### config.mk
export PLATFORM = ihp-sg13g2
export DESIGN_NAME = inst_fetch_ctrl_flat
export DESIGN_NICKNAME = d
export VERILOG_FILES = /design/src/rtl/inst_fetch_ctrl_if.sv /design/src/rtl/inst_fetch_ctrl.sv /design/src/flat_wrapper.sv
export SDC_FILE = /design/constraint.sdc
export NUM_CORES = 1
export LEC_CHECK = 0
export ABC_AREA = 1
export ABC_CLOCK_PERIOD_IN_PS = 1700
export BUFFER_PORTS_ARGS = -buffer_cell sg13g2_buf_2
export CAP_MARGIN = 25
export CORE_MARGIN = 24
export CORE_UTILIZATION = 47
export DETAILED_ROUTE_END_ITERATION = 7
export PLACE_DENSITY_LB_ADDON = 0.05
export SLEW_MARGIN = 40
export SYNTH_ARGS = -nofsm -noshare
export SYNTH_HDL_FRONTEND = slang
export SYNTH_SLANG_ARGS = --single-unit
### constraint.sdc
create_clock -name clk -period 1.7 [get_ports clk]
set_clock_uncertainty 0.2 [all_clocks]
set_input_delay 0.17 -clock clk [delete_from_list [all_inputs] [get_ports clk]]
set_output_delay 0.17 -clock clk [all_outputs]
set_load 0.03 [all_outputs]
### src/rtl/inst_fetch_ctrl_if.sv
// Fetch-controller bus bundle: instruction-memory req/ack, decode valid/ready, jump redirect.
// Signal names match the original inst_fetch_ctrl ports; master is the controller side.
interface inst_fetch_ctrl_if #(
    parameter int DATA_WIDTH = 16
);
    logic                  o_imem_req;
    logic [DATA_WIDTH-1:0] o_imem_addr;
    logic                  i_imem_ack;
    logic [DATA_WIDTH-1:0] i_imem_data;
    logic [DATA_WIDTH-1:0] o_inst;
    logic                  o_inst_valid;
    logic                  i_inst_ready;
    logic [DATA_WIDTH-1:0] o_npc;
    logic                  i_jump_valid;
    logic [DATA_WIDTH-1:0] i_jump_addr;
    logic [15:0]           o_jump_cnt;

    modport master (
        output o_imem_req, o_imem_addr, o_inst, o_inst_valid, o_npc, o_jump_cnt,
        input  i_imem_ack, i_imem_data, i_inst_ready, i_jump_valid, i_jump_addr
    );

    modport slave (
        input  o_imem_req, o_imem_addr, o_inst, o_inst_valid, o_npc, o_jump_cnt,
        output i_imem_ack, i_imem_data, i_inst_ready, i_jump_valid, i_jump_addr
    );
endinterface

### src/rtl/inst_fetch_ctrl.sv
// PC and instruction-fetch controller: IDLE -> FETCH -> HOLD with jump redirect and squash.
// Optional taken-redirect counter enabled by defining IFC_JUMP_CNT_EN.
module inst_fetch_ctrl #(
    parameter int                    DATA_WIDTH = 16,
    parameter logic [DATA_WIDTH-1:0] RESET_ADDR = '0
) (
    input logic                clk,
    input logic                rst_n,
    inst_fetch_ctrl_if.master  bus
);

    typedef enum logic [1:0] {
        IDLE  = 2'd0,
        FETCH = 2'd1,
        HOLD  = 2'd2
    } state_t;

    state_t                state_q, state_d;
    logic [DATA_WIDTH-1:0] pc_q, pc_d;
    logic                  squash_q, squash_d;
    logic                  req_q, req_d;
    logic [DATA_WIDTH-1:0] addr_q, addr_d;
    logic [DATA_WIDTH-1:0] inst_q, inst_d;
    logic                  valid_q, valid_d;
    logic [DATA_WIDTH-1:0] npc_q, npc_d;
    logic [DATA_WIDTH-1:0] pc_inc;

    assign pc_inc = pc_q + DATA_WIDTH'(1);

    always_comb begin
        state_d  = state_q;
        pc_d     = pc_q;
        squash_d = squash_q;
        req_d    = req_q;
        addr_d   = addr_q;
        inst_d   = inst_q;
        valid_d  = valid_q;
        npc_d    = npc_q;

        case (state_q)
            IDLE: begin
                state_d = FETCH;
                req_d   = 1'b1;
                if (bus.i_jump_valid) begin
                    pc_d   = bus.i_jump_addr;
                    addr_d = bus.i_jump_addr;
                end else begin
                    addr_d = pc_q;
                end
            end

            FETCH: begin
                if (bus.i_jump_valid) begin
                    pc_d    = bus.i_jump_addr;
                    valid_d = 1'b0;
                    // Without an ack the request must stay stable, so remember to drop its data.
                    if (bus.i_imem_ack) begin
                        squash_d = 1'b0;
                        addr_d   = bus.i_jump_addr;
                    end else begin
                        squash_d = 1'b1;
                    end
                end else if (bus.i_imem_ack) begin
                    if (squash_q) begin
                        squash_d = 1'b0;
                        addr_d   = pc_q;
                    end else begin
                        inst_d  = bus.i_imem_data;
                        valid_d = 1'b1;
                        npc_d   = pc_inc;
                        pc_d    = pc_inc;
                        req_d   = 1'b0;
                        state_d = HOLD;
                    end
                end
            end

            HOLD: begin
                if (bus.i_jump_valid) begin
                    pc_d    = bus.i_jump_addr;
                    addr_d  = bus.i_jump_addr;
                    valid_d = 1'b0;
                    req_d   = 1'b1;
                    state_d = FETCH;
                end else if (bus.i_inst_ready) begin
                    addr_d  = pc_q;
                    valid_d = 1'b0;
                    req_d   = 1'b1;
                    state_d = FETCH;
                end
            end

            default: begin
                state_d = IDLE;
                req_d   = 1'b0;
                valid_d = 1'b0;
            end
        endcase
    end

    always_ff @(posedge clk or negedge rst_n) begin
        if (!rst_n) begin
            state_q  <= IDLE;
            pc_q     <= RESET_ADDR;
            squash_q <= 1'b0;
            req_q    <= 1'b0;
            addr_q   <= RESET_ADDR;
            inst_q   <= '0;
            valid_q  <= 1'b0;
            npc_q    <= RESET_ADDR;
        end else begin
            state_q  <= state_d;
            pc_q     <= pc_d;
            squash_q <= squash_d;
            req_q    <= req_d;
            addr_q   <= addr_d;
            inst_q   <= inst_d;
            valid_q  <= valid_d;
            npc_q    <= npc_d;
        end
    end

    assign bus.o_imem_req   = req_q;
    assign bus.o_imem_addr  = addr_q;
    assign bus.o_inst       = inst_q;
    assign bus.o_inst_valid = valid_q;
    assign bus.o_npc        = npc_q;

`ifdef IFC_JUMP_CNT_EN
    logic [15:0] jump_cnt_q, jump_cnt_d;

    always_comb begin
        jump_cnt_d = jump_cnt_q;
        if (bus.i_jump_valid && (jump_cnt_q != 16'hFFFF)) begin
            jump_cnt_d = jump_cnt_q + 16'd1;
        end
    end

    always_ff @(posedge clk or negedge rst_n) begin
        if (!rst_n) begin
            jump_cnt_q <= '0;
        end else begin
            jump_cnt_q <= jump_cnt_d;
        end
    end

    assign bus.o_jump_cnt = jump_cnt_q;
`else
    assign bus.o_jump_cnt = '0;
`endif

endmodule

### src/flat_wrapper.sv
// flat-port wrapper written by rule: the top's interface ports become plain ports
module inst_fetch_ctrl_flat 
#(
    parameter int                    DATA_WIDTH = 16,
    parameter logic [DATA_WIDTH-1:0] RESET_ADDR = '0
)
  (clk, rst_n, bus_o_imem_req, bus_o_imem_addr, bus_o_inst, bus_o_inst_valid, bus_o_npc, bus_o_jump_cnt, bus_i_imem_ack, bus_i_imem_data, bus_i_inst_ready, bus_i_jump_valid, bus_i_jump_addr);
  inst_fetch_ctrl_if #(.DATA_WIDTH(DATA_WIDTH)) bus_i ();
  input logic clk;
  input logic rst_n;
  output wire logic [$bits(bus_i.o_imem_req)-1:0] bus_o_imem_req;
  output wire logic [$bits(bus_i.o_imem_addr)-1:0] bus_o_imem_addr;
  output wire logic [$bits(bus_i.o_inst)-1:0] bus_o_inst;
  output wire logic [$bits(bus_i.o_inst_valid)-1:0] bus_o_inst_valid;
  output wire logic [$bits(bus_i.o_npc)-1:0] bus_o_npc;
  output wire logic [$bits(bus_i.o_jump_cnt)-1:0] bus_o_jump_cnt;
  input wire logic [$bits(bus_i.i_imem_ack)-1:0] bus_i_imem_ack;
  input wire logic [$bits(bus_i.i_imem_data)-1:0] bus_i_imem_data;
  input wire logic [$bits(bus_i.i_inst_ready)-1:0] bus_i_inst_ready;
  input wire logic [$bits(bus_i.i_jump_valid)-1:0] bus_i_jump_valid;
  input wire logic [$bits(bus_i.i_jump_addr)-1:0] bus_i_jump_addr;
  assign bus_o_imem_req = bus_i.o_imem_req;
  assign bus_o_imem_addr = bus_i.o_imem_addr;
  assign bus_o_inst = bus_i.o_inst;
  assign bus_o_inst_valid = bus_i.o_inst_valid;
  assign bus_o_npc = bus_i.o_npc;
  assign bus_o_jump_cnt = bus_i.o_jump_cnt;
  assign bus_i.i_imem_ack = bus_i_imem_ack;
  assign bus_i.i_imem_data = bus_i_imem_data;
  assign bus_i.i_inst_ready = bus_i_inst_ready;
  assign bus_i.i_jump_valid = bus_i_jump_valid;
  assign bus_i.i_jump_addr = bus_i_jump_addr;
  inst_fetch_ctrl #(.DATA_WIDTH(DATA_WIDTH), .RESET_ADDR(RESET_ADDR)) u_core (.clk(clk), .rst_n(rst_n), .bus(bus_i));
endmodule
After elaboration in Yosys (flattened, before gate mapping)
Cells that the tools add are included.
- $add $sub $neg: 1
- eq/ne operators: 9
- muxes and demuxes: 33
- bitwise logic cells: 3
- reduce and logical (&&, ||, !) cells: 11
- operators with widths (operator ; count):
    two-way mux 16 bit ; 10
    case mux 16 bit (3 select lines) ; 1
    case mux 16 bit (2 select lines) ; 1
    adder 16 x 1 -> 16 bit, second input constant ; 1
    AND reduction 4 bit ; 4
    two-way mux 1 bit ; 13
    two-way mux 2 bit ; 5
    inequality test 3 bit, second input constant ; 3
    inequality test 2 bit, second input constant ; 3
    case mux 1 bit (3 select lines) ; 2
    case mux 2 bit (3 select lines) ; 1
    nonzero test 2 bit ; 2
    inequality test 3 x 2 -> 1 bit, second input constant ; 1
    NOT 1 bit ; 3
    AND reduction 3 bit ; 1
    nonzero test 3 bit ; 1
    == test 2 x 1 -> 1 bit, second input constant ; 1
    == test 2 bit, second input constant ; 1
    logical NOT 2 bit ; 1
    AND reduction 2 bit ; 1
    OR reduction 2 bit ; 1
- flip-flop bits (word level): 69
- input port bits: 37
- output and inout bits: 66
- word-level logic and storage cells: 65

Logic depth before layout (Yosys ltp)
Gate-level depths: netlist of the first run.
- depth after elaboration: 5
- depth in mapped cells: 11

Worst setup path before layout of the first run
OpenSTA, ideal clock, no wires.
- kind: reg-to-reg
- start: reg u_core.pc_q[0]
- end: reg u_core.npc_q[15] (netlist: u_core.bus.o_npc[15])
- setup time: 0.122 ns
- arrival time: 1.426 ns
- data required time: 1.378 ns
- path slack: -0.049 ns
- cell stages (with the launch flop): 11
- period minus slack after synthesis: 1.749 ns
- cells stage by stage: dfrbpq_1 nand2_2 nor3_2 nand4_1 nor3_2 nand4_1 nor2_1 nand3_1 nand2_1 nand2_1 mux2_1
- word-level cells in the longest chain between the ends: 1
- ends and longest elaborated chain (item ; line ; text):
    from (decl) ; inst_fetch_ctrl.sv:19 ; logic [DATA_WIDTH-1:0] pc_q, pc_d;
    from (signal assigned) ; inst_fetch_ctrl.sv:113 ; pc_q <= pc_d;
    adder 16 x 1 -> 16 bit ; inst_fetch_ctrl.sv:28 ; assign pc_inc = pc_q + DATA_WIDTH'(1);
    to (signal assigned) ; inst_fetch_ctrl.sv:119 ; npc_q <= npc_d;
    to (decl) ; inst_fetch_ctrl.sv:25 ; logic [DATA_WIDTH-1:0] npc_q, npc_d;
No other way between the ends.
A chain may end at the register's enable or synchronous reset.

Worst setup path after layout of the first run
- start: reg u_core.pc_q[1]
- end: reg u_core.npc_q[15] (netlist: u_core.bus.o_npc[15])
The elaborated chain is that of the path after synthesis.

==> results.py, run 1 <==
metrics = {
    "placed_design": {
        "dp.final_hpwl_um": 10200,
        "pre_cts_ws_ns": -0.0169,
        "place.port_buffers": 86,
        "dp.cells": 445,
        "place.gp.congestion": 0.540,
    },
    "timing": {
        "rsz0062_at_grt": "yes",
        "fin_crit_sh": 1.02,
        "finalHoldViolations": 0,
        "worst_slack_ns": -0.0280,
        "fin_crit_ns": 1.73,
        "timing.setup.tns_ns": -0.0324,
        "fmax_mhz": 579,
        "worst_slew_pin_slew_ns": 0.296,
        "slew_headroom": 0.882,
        "setup_viol": 2,
        "final_max_slew_viol_count": 0,
        "drv_fanout": 1,
    },
    "power": {
        "ir_drop_mv": 11.5,
        "total_power_mw": 7.06,
        "power_density_nw_per_um2": 874,
        "leakagePower_nw": 323,
    },
    "worst_setup_path": {
        "cp-end-kind": "flop",
        "r2r_start": "u_core.pc_q[1]$_DFFE_PN0P_",
        "worst-setup-path-type": "reg -> reg",
        "r2r_setup_slack_ns": -0.03,
        "r2r-end": "u_core.bus.o_npc[15]$_DFFE_PN0P_",
        "path_max_fanout": 3,
        "arrival_ns": 1.74,
        "endpoint": "u_core.bus.o_npc[15]$_DFFE_PN0P_",
        "crit_path_start": "u_core.pc_q[1]$_DFFE_PN0P_",
        "r2r_cells": 10,
        "cp.required_ns": 1.72,
        "critPathLaunchType": "flop",
    },
    "finish": {
        "drive_gt1_frac": 0.241,
        "fill_cells": 622,
        "final_cells": 518,
        "syn2layout_area_growth_pct": 36.0,
        "n_antenna_cell": 0,
        "nNetsFinal": 545,
        "post-route-util": 0.657,
    },
    "synth": {
        "synth_commonest_cells": "dfrbpq_1 (68), nand2_1 (53), mux2_1 (41)",
        "postSynthAreaPerCell_um2": 17.8,
        "yosysTopAreaCell": "dfrbpq_1",
        "synthTopCellsByArea": "dfrbpq_1 (56%), mux2_1 (13%), nand2_1 (6.5%), a21oi_1 (3.7%), o21ai_1 (3.7%)",
        "synth_top_area_frac": 0.560,
        "syn-instance-count": 334,
        "synth.most_common_cell": "dfrbpq_1",
        "ys_seq_area_frac": 0.560,
        "yosys_most_used_dff": "dfrbpq_1",
        "synth_area_um2": 5940,
        "yosysWarnings": 1,
        "ys_seq_elements": 68,
        "ys_types": 24,
    },
    "die": {
        "die-area_um2": 25700,
        "io_pins": 103,
        "die_height_um": 160,
        "coreArea_um2": 12300,
        "taps": 0,
        "die_w_um": 160,
        "initial_core_util": 0.483,
        "row_count": 29,
    },
    "flow_run": {
        "cap_violations": 0,
    },
    "grt": {
        "overflow": 0,
        "grtUsageTotal": 0.0705,
        "grt_pass1_vias": 3029,
        "antenna_found_initial": 0,
        "grt_max_degree": 17,
        "grt_pass1_wl_um": 20300,
    },
    "clock_tree": {
        "ctsRootBufferMaster": "buf_4",
        "cts_buffers": 17,
        "cts_tree": "built",
        "cts_sinks": 68,
        "clock_latency_ns": 0.33,
        "clk_path_buf_depth": 2,
        "htreeDepth": 4,
        "path_clk_slew_ns": 0.03,
    },
    "routing": {
        "viasPerCell": 5.42,
        "first_pass_iters": 4,
        "routed-wl-metal3_um": 5920,
        "via_count": 2806,
        "routedLengthmetal2_um": 7020,
        "wl_metal4_um": 173,
        "drtIter0Drc": 199,
        "drt_drc_violations_left": 0,
        "totalWireLength_um": 13100,
        "drtAntennaViolNets": 0,
        "wl_per_cell_um": 25.3,
    },
    "hold_path": {
        "hp-class": "in -> async",
    },
    "status": {
        "status": "finished with violations",
        "violations": "max-fanout violations, negative setup slack",
    },
}
## where the power goes
group	switching (mW)	total, mW	internal [mW]
combinational	1.38	2.36	0.980
sequential	0.291	3.52	3.23
clock	0.458	1.19	0.730
## area by class of cell
type	instances	area, µm²	share of cell area
Inverter	25	140	0.0173
Sequential cell	68	3330	0.412
Clock inverter	12	65.3	0.00808
Clock buffer	17	392	0.0485
Tie cell	16	116	0.0144
Timing Repair Buffer	171	1770	0.219
Multi-Input combinational cell	209	2260	0.280
## worst min-delay path by stage
| stage | endpoint | slack, ns | depth (start not counted) |
|---|---|---|---|
| after detailed placement | u_core.bus.o_npc[0]$_DFFE_PN0P_ | 0.09 | 2 |
| final | u_core.bus.o_imem_addr[5]$_DFFE_PN0P_ | 0.05 | 2 |
| after global routing | u_core.bus.o_imem_addr[6]$_DFFE_PN0P_ | 0.03 | 2 |
| after floorplan | u_core.bus.o_imem_addr[0]$_DFFE_PN0P_ | 0.07 | 0 |
| after global placement | u_core.bus.o_npc[0]$_DFFE_PN0P_ | 0.08 | 2 |
| after CTS | u_core.bus.o_imem_addr[5]$_DFFE_PN0P_ | 0.04 | 2 |
## per-layer routing
layer   GRT usage  vias up  part of all wire
Metal1          -     1504                 -
Metal4          0        0             0.013
Metal3      0.113       29              0.45
Metal2      0.176     1273              0.54
Metal5          0        -                 0
## flip-flops by register name (all words and copies together), names as in the netlist
register                 count
u_core.squash_q              1
u_core.state_q               1
u_core.pc_q                 16
u_core.bus.o_imem_addr      16
u_core.bus.o_npc            16
u_core.bus.o_inst_valid      1
u_core.bus.o_inst           16
u_core.bus.o_imem_req        1
## placed cells by master (no fill, tap or decap), drive strengths merged
| master | synthesis | routed |
|---|---|---|
| buf | 31 | 151 |
| dfrbpq | 68 | 68 |
| nand2 | 54 | 54 |
| mux2 | 41 | 41 |
| dlygate4sd3 | 0 | 37 |
| inv | 25 | 37 |
| a21oi | 25 | 25 |
| o21ai | 24 | 24 |
| nor2 | 19 | 19 |
| tielo | 1 | 16 |
| a22oi | 13 | 13 |
| xnor2 | 7 | 7 |
| and2 | 5 | 5 |
| nor2b | 5 | 5 |
| nand3 | 5 | 5 |
| nor3 | 4 | 4 |
| nand2b | 3 | 3 |
| nand4 | 2 | 2 |
| xor2 | 1 | 1 |
| a21o | 1 | 1 |
## per-stage QoR
| stage | hold slack [ns] | area (µm²) |
|---|---|---|
| floorplan | 0.0670 | 6060 |
| global placement | 0.0845 | 6930 |
| detailed placement | 0.0864 | 6930 |
| CTS | 0.0373 | 8020 |
| global route | 0.0310 | 8080 |
| finish | 0.0463 | 8080 |
## worst max-delay path: stages (launching register included)
cell	delay (ns)
dfrbpq_2	0.20
nand2_2	0.08
nor3_2	0.09
nand4_1	0.17
nor3_2	0.14
nand4_1	0.17
nor2_1	0.14
nand3_1	0.18
nand2_1	0.08
nand2_2	0.06
mux2_1	0.11
## cell families (layout without fill, tap and decap cells)
family	after synthesis	count (layout)	synth area share
other	1	16	0.00122
AOI/OAI and AO/OA	63	63	0.102
DFF	68	68	0.560
and+or+nand+nor	97	97	0.129
buffers and inverters	56	225	0.0626
xor gates and xnor gates	8	8	0.0195
muxes	41	41	0.125
## timing repair
action | in CTS | in global routing
hold buffers | 37 | 0
endpoints found under the hold margin | 51 | 0
gates resized for setup | 1 | 12
pin swaps | 0 | 6
setup endpoints to repair | 3 | 23
setup buffers | 2 | 5
Power figures use the tool's default switching activity.
==> inputs of run 2 (changes only) <==
--- a/config.mk
+++ b/config.mk
@@ -6,14 +6,14 @@
 export NUM_CORES = 1
 export LEC_CHECK = 0
 export ABC_AREA = 1
-export ABC_CLOCK_PERIOD_IN_PS = 1700
+export ABC_CLOCK_PERIOD_IN_PS = 2100
 export BUFFER_PORTS_ARGS = -buffer_cell sg13g2_buf_2
 export CAP_MARGIN = 25
 export CORE_MARGIN = 24
-export CORE_UTILIZATION = 47
+export CORE_UTILIZATION = 57
 export DETAILED_ROUTE_END_ITERATION = 7
 export PLACE_DENSITY_LB_ADDON = 0.05
-export SLEW_MARGIN = 40
+export SLEW_MARGIN = 0
 export SYNTH_ARGS = -nofsm -noshare
 export SYNTH_HDL_FRONTEND = slang
 export SYNTH_SLANG_ARGS = --single-unit
==> constraint.sdc (replaced) <==
create_clock -name clk -period 2.1 [get_ports clk]
set_clock_uncertainty 0.2 [all_clocks]
set_input_delay 0.21 -clock clk [delete_from_list [all_inputs] [get_ports clk]]
set_output_delay 0.21 -clock clk [all_outputs]
set_load 0.03 [all_outputs]
==> run 2 against run 1 <==
The run ends with max-fanout violations unresolved. First-iteration DRC count decreased by 42%. Clock power decreased by 19%. Register-to-register slack improved by 0.23 ns. Combinational power decreased by 20%. Sequential share of layout area increased by 1.4 points. Worst setup slack improved by 0.23 ns. Utilization increased by 12 points. Critical path type unchanged. Critical endpoint is now u_core.pc_q[15]$_DFFE_PN0P_. Largest cell class unchanged. Highest routed layer unchanged.
==> results.py, run 2 (same netlist as run 1, synthesis figures left out) <==
metrics = {
    "status": {
        "status": "finished with violations",
        "violations": "max-fanout violations",
    },
    "finish": {
        "final_cell_mix": "buf_2 (87), dfrbpq_1 (68), nand2_1 (53)",
        "final_area_um2": 7810,
        "syn2layout_area_growth_pct": 31.5,
        "nNetsFinal": 527,
        "drive_gt1_frac": 0.216,
        "n_antenna_cell": 0,
        "layout.cells.most_common": "buf_2",
    },
    "hold_path": {
        "min_delay_worst_endpoint": "u_core.bus.o_imem_addr[8]$_DFFE_PN0P_",
        "hp-class": "in -> reg",
        "hp-start": "bus_i_jump_addr[8]",
        "hold_path_depth": 4,
    },
    "timing": {
        "finalHoldViolations": 0,
        "timing.setup.tns_ns": 0,
        "rsz0062_at_grt": "no",
        "fin_crit_ns": 1.90,
        "slew_headroom": 0.855,
        "setup_viol": 0,
        "fmax_mhz": 527,
        "drv_fanout": 1,
        "fin_crit_sh": 0.904,
        "final_max_slew_viol_count": 0,
        "worst_slack_ns": 0.201,
        "worst_slew_pin_slew_ns": 0.364,
    },
    "worst_setup_path": {
        "arrival_ns": 1.90,
        "path_max_fanout": 5,
        "critPathMaxStageDelay_ns": 0.24,
        "crit_family": "simple AND/OR/NAND/NOR gates",
        "critPathLaunchType": "flop",
        "cp-end-kind": "flop",
        "r2r_start": "u_core.pc_q[0]$_DFFE_PN0P_",
        "cp.required_ns": 2.11,
        "cpMaxStageDelayCell": "dfrbpq_1",
        "worst-setup-path-type": "reg -> reg",
        "r2r_cells": 10,
        "r2r_setup_slack_ns": 0.20,
        "path_cells": "nand2_2, nor3_2, nand4_1, nor3_2, nand4_1, nor3_1, nand3_1, nand2_1, nand2_1, a21oi_2",
        "r2r-end": "u_core.pc_q[15]$_DFFE_PN0P_",
        "path_buf_inv": 0,
    },
    "grt": {
        "grt_pass1_vias": 2976,
        "overflow": 0,
        "grt_pass1_wl_um": 20300,
        "grt_max_degree": 17,
        "grtUsageTotal": 0.0814,
        "antenna_found_initial": 0,
    },
    "flow_run": {
        "cap_violations": 0,
    },
    "power": {
        "ir_drop_mv": 6.87,
        "total_power_mw": 5.68,
        "power_density_nw_per_um2": 727,
        "leakagePower_nw": 204,
    },
    "placed_design": {
        "dp.final_hpwl_um": 9910,
        "place.gp.congestion": 0.519,
        "place.port_buffers": 86,
        "pre_cts_ws_ns": 0.193,
        "dpl_cell_area_um2": 6860,
    },
    "die": {
        "die-area_um2": 22500,
        "io_pins": 103,
        "coreArea_um2": 10000,
        "die_height_um": 150,
        "die_w_um": 150,
        "taps": 0,
        "row_count": 26,
        "initial_core_util": 0.594,
    },
    "clock_tree": {
        "cts_sinks": 68,
        "htreeDepth": 4,
        "ctsRootBufferMaster": "buf_4",
        "cts_buffers": 17,
        "path_clk_slew_ns": 0.03,
        "clock_latency_ns": 0.32,
        "cts_tree": "built",
        "clk_path_buf_depth": 2,
    },
    "routing": {
        "drtIter0Drc": 115,
        "totalWireLength_um": 13200,
        "wl_per_cell_um": 26.3,
        "via_count": 2876,
        "drt_drc_violations_left": 0,
        "first_pass_iters": 4,
        "viasPerCell": 5.75,
        "drtAntennaViolNets": 0,
    },
}
[run 2: changes by cell type in the layout (fill, tap and decap cells not counted), sizes merged]
cell,previous run,this run
dlygate4sd3,37,30
buf,151,140
[run 2: how the worst max path moves through the flow]
stage	slack [ns]	end	start	depth (start not counted)
2_1_floorplan	0.35	u_core.bus.o_npc[15]$_DFFE_PN0P_	u_core.pc_q[0]$_DFFE_PN0P_	10
3_3_place_gp	0.31	u_core.pc_q[15]$_DFFE_PN0P_	u_core.pc_q[0]$_DFFE_PN0P_	10
3_5_place_dp	0.19	u_core.pc_q[15]$_DFFE_PN0P_	u_core.pc_q[0]$_DFFE_PN0P_	10
4_1_cts	0.17	u_core.pc_q[15]$_DFFE_PN0P_	u_core.pc_q[0]$_DFFE_PN0P_	10
5_1_grt	0.01	u_core.pc_q[15]$_DFFE_PN0P_	u_core.pc_q[0]$_DFFE_PN0P_	10
6_report	0.20	u_core.pc_q[15]$_DFFE_PN0P_	u_core.pc_q[0]$_DFFE_PN0P_	10
[run 2: where the power goes]
part | internal [mW] | switching [mW] | total (mW)
Combinational | 0.754 | 1.12 | 1.88
Sequential | 2.61 | 0.239 | 2.85
Clock | 0.589 | 0.371 | 0.960
Total | 3.95 | 1.73 | 5.68
[run 2: timing repair]
| action | 4_1_cts | 5_1_grt |
|---|---|---|
| endpoints found under the hold margin | 33 | 0 |
| gates resized for setup | 0 | 0 |
| setup endpoints to repair | 0 | 1 |
| hold buffers | 30 | 0 |
| setup buffers | 0 | 1 |
[run 2: final cells by class]
cell class              count  area [µm²]
tie cells                  16         116
repair buffers            153        1540
multi-input cells         209        2230
clock inverters            12        65.3
clock buffers              17         392
inverters                  25         136
fillers                   382        2190
flip-flops and latches     68        3330
[run 2: metrics by stage]
step                std cells  utilization  hold slack [ns]
floorplan                 349            -           0.0878
global placement          440        0.686           0.0849
detailed placement        440        0.686           0.0828
CTS                       499        0.781           0.0114
global route              500        0.781           0.0274
finish                    500        0.781           0.0277
[run 2: per-layer routing]
| layer | up-vias | part of all wire | wire length (µm) | GRT usage |
|---|---|---|---|---|
| Metal1 | 1464 | - | - | - |
| Metal2 | 1343 | 0.55 | 7200 | 0.212 |
| Metal3 | 69 | 0.43 | 5630 | 0.124 |
| Metal4 | 0 | 0.026 | 336 | 0 |
| Metal5 | - | 0 | 0 | 0 |
[run 2: worst register-to-register path: cells and delay by family, from the launching register on]
family,cells,stage delay [ns]
AO/OA/AOI/OAI,1,0.06
flip-flops,1,0.24
AND/OR/NAND/NOR,9,1.28
